File: config.mk
export PLATFORM = ihp-sg13g2
export DESIGN_NAME = axi_bus_arbiter
export DESIGN_NICKNAME = d
export VERILOG_FILES = /design/src/rtl/axi_bus_arbiter.sv
export SDC_FILE = /design/constraint.sdc
export NUM_CORES = 1
export LEC_CHECK = 0
export ABC_CLOCK_PERIOD_IN_PS = 2050
export BUFFER_PORTS_ARGS = -buffer_cell sg13g2_buf_2
export CAP_MARGIN = 30
export CORE_AREA = 25 25 240 179
export CTS_BUF_LIST = sg13g2_buf_8
export CTS_CLUSTER_DIAMETER = 80
export DETAILED_ROUTE_END_ITERATION = 7
export DIE_AREA = 0 0 265 204
export PLACE_DENSITY = 0.81
export SYNTH_ARGS = -nofsm -noshare
export SYNTH_HDL_FRONTEND = slang
export SYNTH_SLANG_ARGS = --single-unit
File: constraint.sdc
create_clock -name clk -period 2.05 [get_ports clk]
set_input_delay 0.1025 -clock clk [delete_from_list [all_inputs] [get_ports clk]]
set_output_delay 0.1025 -clock clk [all_outputs]
set_load 0.005 [all_outputs]
File: src/rtl/axi_bus_arbiter.sv
// axi_bus_arbiter: shares one AXI4-Lite master port between two req/done
// requesters, running exactly one read or write transaction per grant.
module axi_bus_arbiter #(
  parameter bit FAIR = 1'b1
) (
  input  logic        clk,
  input  logic        rstn,
  input  logic        m0_req,
  input  logic        m0_we,
  input  logic [31:0] m0_addr,
  input  logic [31:0] m0_wdata,
  input  logic [3:0]  m0_wstrb,
  output logic [31:0] m0_rdata,
  output logic        m0_done,
  output logic        m0_err,
  input  logic        m1_req,
  input  logic        m1_we,
  input  logic [31:0] m1_addr,
  input  logic [31:0] m1_wdata,
  input  logic [3:0]  m1_wstrb,
  output logic [31:0] m1_rdata,
  output logic        m1_done,
  output logic        m1_err,
  output logic [31:0] axi_araddr,
  output logic        axi_arvalid,
  input  logic        axi_arready,
  input  logic [31:0] axi_rdata,
  input  logic [1:0]  axi_rresp,
  input  logic        axi_rvalid,
  output logic        axi_rready,
  output logic [31:0] axi_awaddr,
  output logic        axi_awvalid,
  input  logic        axi_awready,
  output logic [31:0] axi_wdata,
  output logic [3:0]  axi_wstrb,
  output logic        axi_wvalid,
  input  logic        axi_wready,
  input  logic [1:0]  axi_bresp,
  input  logic        axi_bvalid,
  output logic        axi_bready
);

  localparam logic [2:0] S_IDLE = 3'd0;
  localparam logic [2:0] S_AR   = 3'd1;
  localparam logic [2:0] S_R    = 3'd2;
  localparam logic [2:0] S_WR   = 3'd3;
  localparam logic [2:0] S_B    = 3'd4;
  localparam logic [2:0] S_DONE = 3'd5;

  logic [2:0]  state;
  logic        last_grant;
  logic        gnt;
  logic        any_req;
  logic        win;
  logic        win_we;
  logic [31:0] win_addr;
  logic [31:0] win_wdata;
  logic [3:0]  win_wstrb;
  logic        aw_ok;
  logic        w_ok;

  // On a tie the round-robin pointer favours whoever was not granted last.
  always_comb begin
    any_req = m0_req | m1_req;
    if (m0_req && m1_req) win = FAIR ? ~last_grant : 1'b0;
    else                  win = ~m0_req;
    win_we    = win ? m1_we    : m0_we;
    win_addr  = win ? m1_addr  : m0_addr;
    win_wdata = win ? m1_wdata : m0_wdata;
    win_wstrb = win ? m1_wstrb : m0_wstrb;
  end

  // A write channel counts as accepted once its valid has dropped or is being taken now.
  assign aw_ok = ~axi_awvalid | axi_awready;
  assign w_ok  = ~axi_wvalid  | axi_wready;

  always_ff @(posedge clk or negedge rstn) begin
    if (!rstn) begin
      state       <= S_IDLE;
      last_grant  <= 1'b1;
      gnt         <= 1'b0;
      axi_araddr  <= '0;
      axi_arvalid <= 1'b0;
      axi_rready  <= 1'b0;
      axi_awaddr  <= '0;
      axi_awvalid <= 1'b0;
      axi_wdata   <= '0;
      axi_wstrb   <= '0;
      axi_wvalid  <= 1'b0;
      axi_bready  <= 1'b0;
      m0_rdata    <= '0;
      m0_done     <= 1'b0;
      m0_err      <= 1'b0;
      m1_rdata    <= '0;
      m1_done     <= 1'b0;
      m1_err      <= 1'b0;
    end else begin
      m0_done <= 1'b0;
      m0_err  <= 1'b0;
      m1_done <= 1'b0;
      m1_err  <= 1'b0;
      case (state)
        S_IDLE: begin
          if (any_req) begin
            gnt        <= win;
            last_grant <= win;
            if (win_we) begin
              axi_awaddr  <= win_addr;
              axi_wdata   <= win_wdata;
              axi_wstrb   <= win_wstrb;
              axi_awvalid <= 1'b1;
              axi_wvalid  <= 1'b1;
              state       <= S_WR;
            end else begin
              axi_araddr  <= win_addr;
              axi_arvalid <= 1'b1;
              state       <= S_AR;
            end
          end
        end
        S_AR: begin
          if (axi_arready) begin
            axi_arvalid <= 1'b0;
            axi_rready  <= 1'b1;
            state       <= S_R;
          end
        end
        S_R: begin
          if (axi_rvalid) begin
            axi_rready <= 1'b0;
            state      <= S_DONE;
            if (gnt) begin
              m1_done  <= 1'b1;
              m1_err   <= |axi_rresp;
              m1_rdata <= axi_rdata;
            end else begin
              m0_done  <= 1'b1;
              m0_err   <= |axi_rresp;
              m0_rdata <= axi_rdata;
            end
          end
        end
        S_WR: begin
          if (axi_awready) axi_awvalid <= 1'b0;
          if (axi_wready)  axi_wvalid  <= 1'b0;
          if (aw_ok && w_ok) begin
            axi_bready <= 1'b1;
            state      <= S_B;
          end
        end
        S_B: begin
          if (axi_bvalid) begin
            axi_bready <= 1'b0;
            state      <= S_DONE;
            if (gnt) begin
              m1_done <= 1'b1;
              m1_err  <= |axi_bresp;
            end else begin
              m0_done <= 1'b1;
              m0_err  <= |axi_bresp;
            end
          end
        end
        S_DONE:  state <= S_IDLE;
        default: state <= S_IDLE;
      endcase
    end
  end

endmodule

==> results of run 1 <==
==> layout by cell type (no fill, tap or decap), types with 3 or more instances in the layout <==
cell / n
nand2b_1: 3
inv_1: 24
mux2_2: 4
nor2_1: 5
buf_2: 361
buf_1: 69
nand2_1: 5
a21oi_1: 7
mux2_1: 232
o21ai_1: 8
dlygate4sd3_1: 34
and2_1: 3
buf_8: 49
dfrbpq_1: 178
==> metrics by stage <==
step / worst slack [ps] / instance area [µm²] / total power, mW
6_report: 448 / 19100 / 14.0
5_1_grt: 273 / 19100 / 14.6
4_1_cts: 429 / 19100 / 14.1
3_5_place_dp: 448 / 17300 / 11.3
3_3_place_gp: 482 / 17300 / 11.2
2_1_floorplan: 988 / 14300 / 9.45
==> power by group <==
part           internal, mW  total (mW)  switching (mW)
sequential             7.03        7.62           0.588
clock                  1.77        2.78            1.01
combinational          2.20        3.62            1.42
==> cells by family (layout without fill, tap and decap cells) <==
family,after synthesis,count (layout),share of synthesized area (%)
muxes,236,236,29.9
DFF,178,178,60.9
buffers and inverters,42,538,5.86
and+or+nand+nor,31,31,2.05
AOI/OAI and AO/OA,19,19,1.29
==> cell type report <==
type                       instances  area [µm²]  area share, %
sequential                       178        8720           45.6
multi-input combinational        286        4770           24.9
clock buffer                      49        1160           6.04
timing repair buffer             465        4350           22.7
clock inverter                    14        76.2          0.399
inverter                          10        54.4          0.285
==> synthesized netlist by cell type (all sizes together) (3+ instances only) <==
cell type    n
o21ai        8
inv         10
and2         3
dfrbpq     178
mux2       236
nor2         6
nor3         3
nand2        5
nand2b       3
buf         32
a21oi        8
==> registers in the layout, summed over array words and instances, names as in the netlist <==
signal / cells
m1_err: 1
axi_wstrb: 4
axi_wvalid: 1
gnt: 1
axi_araddr: 32
m0_err: 1
axi_rready: 1
m1_rdata: 32
axi_awvalid: 1
axi_arvalid: 1
axi_wdata: 32
axi_bready: 1
m1_done: 1
m0_rdata: 32
state: 3
axi_awaddr: 32
m0_done: 1
last_grant: 1
==> path summary, 6_finish.rpt <==
path	to	slack, ps	cells past startpoint
setup / recovery	axi_awaddr[4]	450	6
hold / removal	axi_rready	60	4
setup reg to reg	axi_awaddr[4]	450	6
hold reg to reg	axi_bready	290	2
max in group asynchronous	axi_wdata[2]	1260	4
min in group asynchronous	m1_rdata[13]	70	1
==> timing repair <==
item                      4_1_cts  5_1_grt
hold endpoints to repair       55        1
setup buffers                   0        0
hold buffers                   33        1
==> tightest hold or removal path, cell delays in order <==
cell and delay (ps):
buf_2 60, nand2_1 50, a21oi_1 80, nor2_1 40
==> layer usage <==
layer   global-route usage (%)  wire length [µm]
Metal5                       0                 0
Metal4                   0.144               465
Metal3                    13.1             15000
Metal2                    22.2             21000
==> run metrics, run 1 <==
first-pass GRT wire length=51600 µm; max-fanout violation count=1; failing checks=fanout limit; Setup CP Type=reg2reg; Area Overhead vs Synth=33.4%; layout net count=1173; Fin Setup TNS=0 ps; VDD IR max=9.75 mV; synth warn=1; n_diodes=0; Netlist Area Pre-Place=0.0143 mm²; Crit Path Max Fanout=8; WP data required=2230 ps; slowest CP cell=nor2b_2; initial antenna violation count=0; drt pass-1 iters=4; critical path launch point type=register; vias in the first global route=6318; worst-path cell chain=nor3_2 -> o21ai_1 -> nor2b_2 -> buf_2 -> buf_1 -> mux2_1; CTS Buf Count=49; starting density of the core=44.2%; Final Hold Viols=0; Mapped Nets=689; Yosys top cell area share=60.9%; DR WL/cell=36.4 µm; status=finished, violations left; max-slew violations=0; # Taps=0; # setup viols final=0; share of layout cells above drive strength 1=41.9%; fin crit share=78.1%; Filler cells=1604; Clk Latency, worst-skew pair=310 ps; total number of vias=5682; Hold Crit Class=in2reg; post-synthesis average cell area=28.3 µm²; RR Startpoint=state[1]; worst hold slack=59.9 ps; hpwl dp=29600 µm; Worst Max-Slew Pin Slew=310 ps; Final ANT Viol Nets=0; Row Count=40; Worst Path Buf+Inv=2; sequential area share after synthesis=60.9%; DRT iter0 DRCs=251; Area contributors post-synth=dfrbpq_1, mux2_1, buf_16; final std cells w/o fill=1002; Inst Count DP=905; worst rel slew slack=87.6%; Residual DRC=0; CTS tree=done; top_reg_cell synth=dfrbpq_1; HP Start=axi_rvalid; Critical Path Sink Type=register; clock root buffer master=buf_8; post-layout min period=1600 ps; PortBufs=355; CTS resizes=0; CTS max path bufs=3; Largest stage delay, worst path=250 ps; Die Wd=265 µm; Leakage=996 nW; vias per inst=5.67; #FFs+latches synth=178; final core occ=58.9%; CP startpoint=state[1]; cell family with most CP delay=buffers and inverters; WP data arrival=1790 ps; largest net degree at the start of global routing=17; die area=0.0541 mm²; Netlist cell types=29; Final Skew=10.2 ps; core area=0.0324 mm²; maxcap violations=0; gr usage total=8.65%; RSZ-0062 raised after global routing=no; die height=204 µm; Boundary Pins=356; CTS H-Tree Depth=5; routability cong.=0.616; gate count of the mapped netlist=506; PwrDens=733 mW/mm²; routed wire length=36500 µm; Overflow after GRT=0; top cell type by total area after synthesis=dfrbpq_1; CTS clk-pin slew, worst paths=30 ps; Achievable Freq=624 MHz; clock sinks=178
Note: power is estimated with default switching activity, not from simulation.
==> inputs of run 2 (changes only) <==
==> config.mk (replaced) <==
export PLATFORM = ihp-sg13g2
export DESIGN_NAME = axi_bus_arbiter
export DESIGN_NICKNAME = d
export VERILOG_FILES = /design/src/rtl/axi_bus_arbiter.sv
export SDC_FILE = /design/constraint.sdc
export NUM_CORES = 1
export LEC_CHECK = 0
export ABC_AREA = 1
export ABC_CLOCK_PERIOD_IN_PS = 1300
export BUFFER_PORTS_ARGS = -buffer_cell sg13g2_buf_2
export CAP_MARGIN = 30
export CORE_AREA = 25 25 243 181
export CTS_BUF_LIST = sg13g2_buf_8
export CTS_CLUSTER_DIAMETER = 80
export DETAILED_ROUTE_END_ITERATION = 7
export DIE_AREA = 0 0 268 206
export PLACE_DENSITY = 0.84
export SYNTH_ARGS = -nofsm -noshare
export SYNTH_HDL_FRONTEND = slang
export SYNTH_SLANG_ARGS = --single-unit
==> constraint.sdc (replaced) <==
create_clock -name clk -period 1.3 [get_ports clk]
set_input_delay 0.065 -clock clk [delete_from_list [all_inputs] [get_ports clk]]
set_output_delay 0.065 -clock clk [all_outputs]
set_load 0.005 [all_outputs]
==> run 2 against run 1 <==
Against the previous run:
- the flow still finishes with violations (fanout limit)
- synthesized area rose by 3.5%
- final cell count increased by 46%
- sequential share of layout area down 3.4 points
- clock skew fell by 1.1 ps
- worst hold slack got worse by 41 ps
- largest cell class unchanged
- combinational power increased by 61%
- design area rose by 8.0%
- clock-buffer cell count did not move
- utilization rose by 3.9 points
==> run metrics, run 2 <==
Mapped Nets=1098 (+59%); starting density of the core=45.1% (+0.94 points); #FFs+latches synth=178 (unchanged); PwrDens=1070 mW/mm² (+46%); n_diodes=0 (unchanged); WP data required=1470 ps (-760 ps); most frequent cells in the layout=buf_2, nand2_1, o21ai_1; drt pass-1 iters=4 (unchanged); Netlist cell types=23 (-21%); simple-gate share of the synthesized area=18.5% (+16 points); count leader, synth=nand2_1; PortBufs=355 (unchanged); mux contribution to synthesized area=0% (-30 points); Hold Crit Class=in2reg; max layer used=Metal4; clock root buffer master=buf_8; core area=0.0329 mm² (+1.3%); # setup viols final=0 (unchanged); clock sinks=178 (unchanged); Reg2Reg Capture Point=axi_wdata[1]; commonest cells in the netlist=nand2_1, o21ai_1, dfrbpq_1; sequential area share after synthesis=58.8% (-2.1 points); final core occ=62.8% (+3.9 points); vias per inst=5.42 (-4.4%); Clk network pwr share=19.9% (about the same); Boundary Pins=356 (unchanged); WHS Endpoint=axi_wdata[9]; initial antenna violation count=0 (unchanged); Critical Path Sink Type=register; Yosys top cell area share=58.8% (-2.1 points); CTS tree=done; VDD IR max=33.4 mV (+240%); Die Wd=268 µm (+1.1%); Overflow after GRT=0 (unchanged); switching power total=5.61 mW (+86%); routed wire length=41800 µm (+14%); Area contributors post-synth=dfrbpq_1, o21ai_1, nand2_1; Clk Latency, worst-skew pair=310 ps (about the same); CTS H-Tree Depth=5 (unchanged); Residual DRC=0 (unchanged); compound-cell area share of the yosys netlist=13.1% (+12 points); Final Hold Viols=0 (unchanged); placed cell areas=0.0185 mm² (+6.5%); Netlist Area Pre-Place=0.0148 mm² (+3.5%); r2r setup slk=30 ps (-420 ps); total number of vias=7952 (+40%); maxcap violations=0 (unchanged); gr usage total=9.58% (+0.93 points); worst rel slew slack=89.5% (+1.9 points); DRT iter0 DRCs=399 (+59%); first-pass GRT wire length=59800 µm (+16%); Achievable Freq=789 MHz (+26%); WP data arrival=1430 ps (-360 ps); Switching Fraction=25.4% (+3.8 points); failing checks=fanout limit; main combinational cell family by area after synthesis=simple AND/OR/NAND/NOR gates; worst slack at placement=-4.48 ps (-453 ps); post-synthesis average cell area=16.2 µm² (-43%); Reg2Reg Depth=8 (+2); Power Internal=16.5 mW (+50%); die height=206 µm (+0.98%); hpwl dp=33400 µm (+13%); max-slew violations=0 (unchanged); layout net count=1638 (+40%); RR Startpoint=last_grant; gate count of the mapped netlist=915 (+81%); xor and xnor area share after synthesis=0% (unchanged); wl on Metal2=23100 µm (+10%); top_reg_cell synth=dfrbpq_1; CTS max path bufs=3 (unchanged); Setup CP Type=reg2reg; vias in the first global route=7974 (+26%); Area Overhead vs Synth=39.3%; # Taps=0 (unchanged); combinational power share=26.4% (+0.6 points); Seq pwr share=53.6% (-0.8 points); max-fanout violation count=1 (unchanged); HP Start=m0_wdata[9]; WL Metal3=17700 µm (+18%); Row Count=40 (unchanged); WL Metal4=923 µm (+98%); routability cong.=0.623 (+1.0%); Final Skew=9.04 ps (-1.12 ps); CTS Buf Count=49 (unchanged); Inst Count DP=1346 (+49%); die area=0.0552 mm² (+2.1%); Worst Max-Slew Pin Slew=263 ps (-47.4 ps); post-route setup slack=32.1 ps (-416 ps); CTS clk-pin slew, worst paths=30 ps (about the same); Finished Cell Area=0.0207 mm² (+8.0%); status=finished, violations left; DR WL/cell=28.5 µm (-22%); critical path launch point type=register; final std cells w/o fill=1467 (+46%); largest net degree at the start of global routing=17 (unchanged); leading cell type in the layout, fill and taps excluded=buf_2; Crit Path Max Fanout=7 (-1); Leakage=931 nW (-6.6%); Hold Path Cell Cnt=3 (-1); synth warn=1 (unchanged); post-layout min period=1270 ps (-334 ps); share of layout cells above drive strength 1=31.7% (-10 points); top cell type by total area after synthesis=dfrbpq_1; fin crit share=97.5% (+19 points); Final ANT Viol Nets=0 (unchanged)
==> run 2: changes by cell type after synthesis, moves of 8 or more <==
cell      change
buf_2        +14
buf_4        +20
inv_1        +99
mux2_1      -232
nand2_1     +241
nand2b_1     +38
nand3_1      +38
nor2_1        +8
o21ai_1     +197
==> run 2: area by class of cell <==
class	instances	area, µm²
multi-input cells	566	4700
clock inverters	14	76.2
inverters	111	619
clock buffers	49	1160
fillers	1647	12200
repair buffers	549	5390
flip-flops and latches	178	8720
==> run 2: worst max path at each step <==
stage                     from        endpoint  slack [ps]  cells past startpoint
finish              last_grant    axi_wdata[1]          30                      8
CTS                   state[1]    m0_rdata[16]          20                      7
global placement      state[1]  axi_araddr[25]          70                      7
global route        last_grant    axi_wdata[5]         -10                      8
detailed placement    state[1]  axi_araddr[24]          -4                      7
floorplan             state[1]   axi_wdata[10]         270                     10
==> run 2: logic make-up (layout without fill, tap and decap cells) <==
group / count (synthesis) / after routing
simple gates: 352 / 352
buf+inv: 171 / 723
compound gates: 214 / 214
flops: 178 / 178
==> run 2: critical path, cell delays in order (launching register included) <==
cell      delay (ps)
dfrbpq_1         180
nand2_2           40
nand2_2          100
o21ai_1          260
nand2_2          120
buf_4            110
buf_1            100
buf_2            120
o21ai_1          100
==> run 2: layer usage <==
metal	track usage, %	vias to the layer above
Metal1	-	4142
Metal2	24.1	3677
Metal3	15.0	133
Metal4	0.189	0
Metal5	0	-
==> run 2: what timing repair did <==
action                                  4_1_cts  5_1_grt
endpoints found under the setup margin        2       65
hold buffers                                 52        3
pin swaps                                     0        4
endpoints found under the hold margin        83        3
resized for setup                             0       12
setup buffers                                 1        2
==> run 2: stage by stage <==
step	hold slack [ps]	power, mW	TNS [ps]
floorplan	162	14.3	0
global placement	257	17.3	0
detailed placement	261	17.6	-4.48
CTS	0.0464	22.2	0
global route	5.16	23.2	-27.0
finish	18.7	22.1	0
==> run 2: power by group through the flow <==
stage                     logic (mW)  registers [mW]  clock network, mW
after CTS                       5.85            11.9               4.46
after global placement          5.51            11.8                  0
after global routing            6.48            12.0               4.69
after detailed placement        5.72            11.9                  0
after floorplan                 2.53            11.8                  0
final                           5.84            11.8               4.40
==> inputs of run 3 (changes only) <==
--- a/config.mk
+++ b/config.mk
@@ -10,11 +10,12 @@
 export BUFFER_PORTS_ARGS = -buffer_cell sg13g2_buf_2
 export CAP_MARGIN = 30
 export CORE_AREA = 25 25 243 181
-export CTS_BUF_LIST = sg13g2_buf_8
 export CTS_CLUSTER_DIAMETER = 80
 export DETAILED_ROUTE_END_ITERATION = 7
 export DIE_AREA = 0 0 268 206
 export PLACE_DENSITY = 0.84
+export SETUP_SLACK_MARGIN = 0.3
+export SLEW_MARGIN = 10
 export SYNTH_ARGS = -nofsm -noshare
 export SYNTH_HDL_FRONTEND = slang
 export SYNTH_SLANG_ARGS = --single-unit
==> run 3 against run 2 <==
Against the previous run:
- the flow still finishes with violations (fanout limit)
- sequential share of layout area fell by 6.6 points
- non-clock buffer count rose by 145
- final cell count rose by 9.9%
- sequential power barely moved
- die area did not move
- routed wire length rose by 27%
- critical endpoint is now axi_wdata[19]
- largest power group unchanged
- highest routed layer unchanged
==> run metrics, run 3 (synthesized netlist as in run 2, its figures left out) <==
status=finished, violations left; failing checks=fanout limit; routability cong.=0.632 (+1.5%); max-slew violations=0 (unchanged); leading cell type in the layout, fill and taps excluded=buf_2; Row Count=40 (unchanged); CTS clk-pin slew, worst paths=30 ps (about the same); Boundary Pins=356 (unchanged); Final Hold Viols=0 (unchanged); post-route setup slack=133 ps (+101 ps); DR WL/cell=33.0 µm (+16%); PwrDens=1020 mW/mm² (-4.5%); worst rel slew slack=90.4% (+0.88 points); Filler cells=1219 (-26%); Die Wd=268 µm (unchanged); fin crit share=89.8% (-7.7 points); CTS tree=done; PortBufs=355 (unchanged); first-pass GRT wire length=74300 µm (+24%); worst hold slack=19.8 ps (+1.18 ps); Area Overhead vs Synth=65.3%; Crit Path Max Fanout=5 (-2); WP data required=1520 ps (+50 ps); Final Skew=11.0 ps (+1.97 ps); Final ANT Viol Nets=0 (unchanged); starting density of the core=45.1% (unchanged); worst slack at placement=7.35 ps (+11.8 ps); Clk Latency, worst-skew pair=380 ps (+70 ps); clock root buffer master=buf_8; Fin Setup TNS=0 ps (unchanged); RSZ-0062 raised after global routing=yes; Finished Cell Area=0.0245 mm² (+19%); Overflow after GRT=0 (unchanged); initial antenna violation count=0 (unchanged); total number of vias=9481 (+19%); CTS max path bufs=3 (unchanged); n_diodes=0 (unchanged); most frequent cells in the layout=buf_2, o21ai_1, nand2_1; vias in the first global route=9212 (+16%); CTS H-Tree Depth=5 (unchanged); multi-input combinational cell area=0.00490 mm² (+4.3%); Worst Max-Slew Pin Slew=241 ps (-22.0 ps); max-fanout violation count=1 (unchanged); VDD IR max=20.3 mV (-39%); final core occ=74.6% (+12 points); DRT iter0 DRCs=835 (+110%); layout net count=1783 (+8.9%); die height=206 µm (unchanged); Leakage=819 nW (-12%); CTS Buf Count=49 (unchanged); post-layout min period=1170 ps (-101 ps); hpwl dp=33500 µm (+0.34%); # Taps=0 (unchanged); Hold Crit Class=in2reg; Setup CP Type=reg2reg; # setup viols final=0 (unchanged); largest net degree at the start of global routing=17 (unchanged); maxcap violations=0 (unchanged); die area=0.0552 mm² (unchanged); routed wire length=53200 µm (+27%); Achievable Freq=857 MHz (+8.6%); share of layout cells above drive strength 1=36.4% (+4.7 points); Sequential Area=0.00873 mm² (about the same); WP data arrival=1390 ps (-40 ps); drt pass-1 iters=5 (+1); vias per inst=5.88 (+8.5%); core area=0.0329 mm² (unchanged); gr usage total=12.0% (+2.5 points); Residual DRC=0 (unchanged); Critical Path Sink Type=register; critical path launch point type=register; clock sinks=178 (unchanged); placed cell areas=0.0184 mm² (-0.15%)
run 3: routing by layer:
metal   wire (µm)  share of wire, %  up-vias  track usage, %
Metal3      19900                37      539            16.3
Metal1          -                 -     4443               -
Metal4       4610               8.7        0            1.58
Metal5          0                 0        -               0
Metal2      28700                54     4499            32.3
run 3: area by class of cell:
| type | instances | share of cell area [%] |
|---|---|---|
| clock buffer | 49 | 6.13 |
| multi-input combinational | 566 | 20.0 |
| inverter | 111 | 2.52 |
| sequential | 178 | 35.6 |
| clock inverter | 14 | 0.311 |
| timing repair buffer | 694 | 35.4 |
run 3: where the power goes:
group / switching, mW / internal [mW] / total [mW]
sequential: 0.977 / 11.0 / 12.0
combinational: 3.66 / 3.89 / 7.55
clock: 1.85 / 3.68 / 5.54
run 3: final timing paths:
| check | endpoint | depth (start not counted) | slack, ps | from |
|---|---|---|---|---|
| worst max-delay path | axi_wdata[19] | 9 | 130 | last_grant |
| worst min-delay path | axi_awaddr[26] | 5 | 20 | m1_addr[26] |
| worst max register to register | axi_wdata[19] | 9 | 130 | last_grant |
| worst min register to register | m0_rdata[9] | 2 | 290 | m0_rdata[9] |
| max in group asynchronous | m1_rdata[30] | 4 | 770 | rstn |
| min in group asynchronous | m1_rdata[20] | 2 | 80 | rstn |
run 3: what timing repair did:
item                       CTS  global route
setup buffers               20            14
pin swaps                   42            40
gates resized for setup    199            51
hold endpoints to repair   152             3
hold buffers               160             2
setup endpoints to repair  173           175
run 3: critical path, cell delays in order, from the launching register on:
cell,delay (ps)
dfrbpq_2,190
nand2_2,40
nand2_2,80
o21ai_1,120
buf_2,120
nand2_2,70
buf_8,100
buf_8,80
buf_8,80
o21ai_1,150
run 3: metrics by stage:
stage	cells	total power [mW]
global placement	1353	17.3
global route	1612	26.1
detailed placement	1353	17.6
floorplan	915	14.3
CTS	1596	24.4
finish	1612	25.0
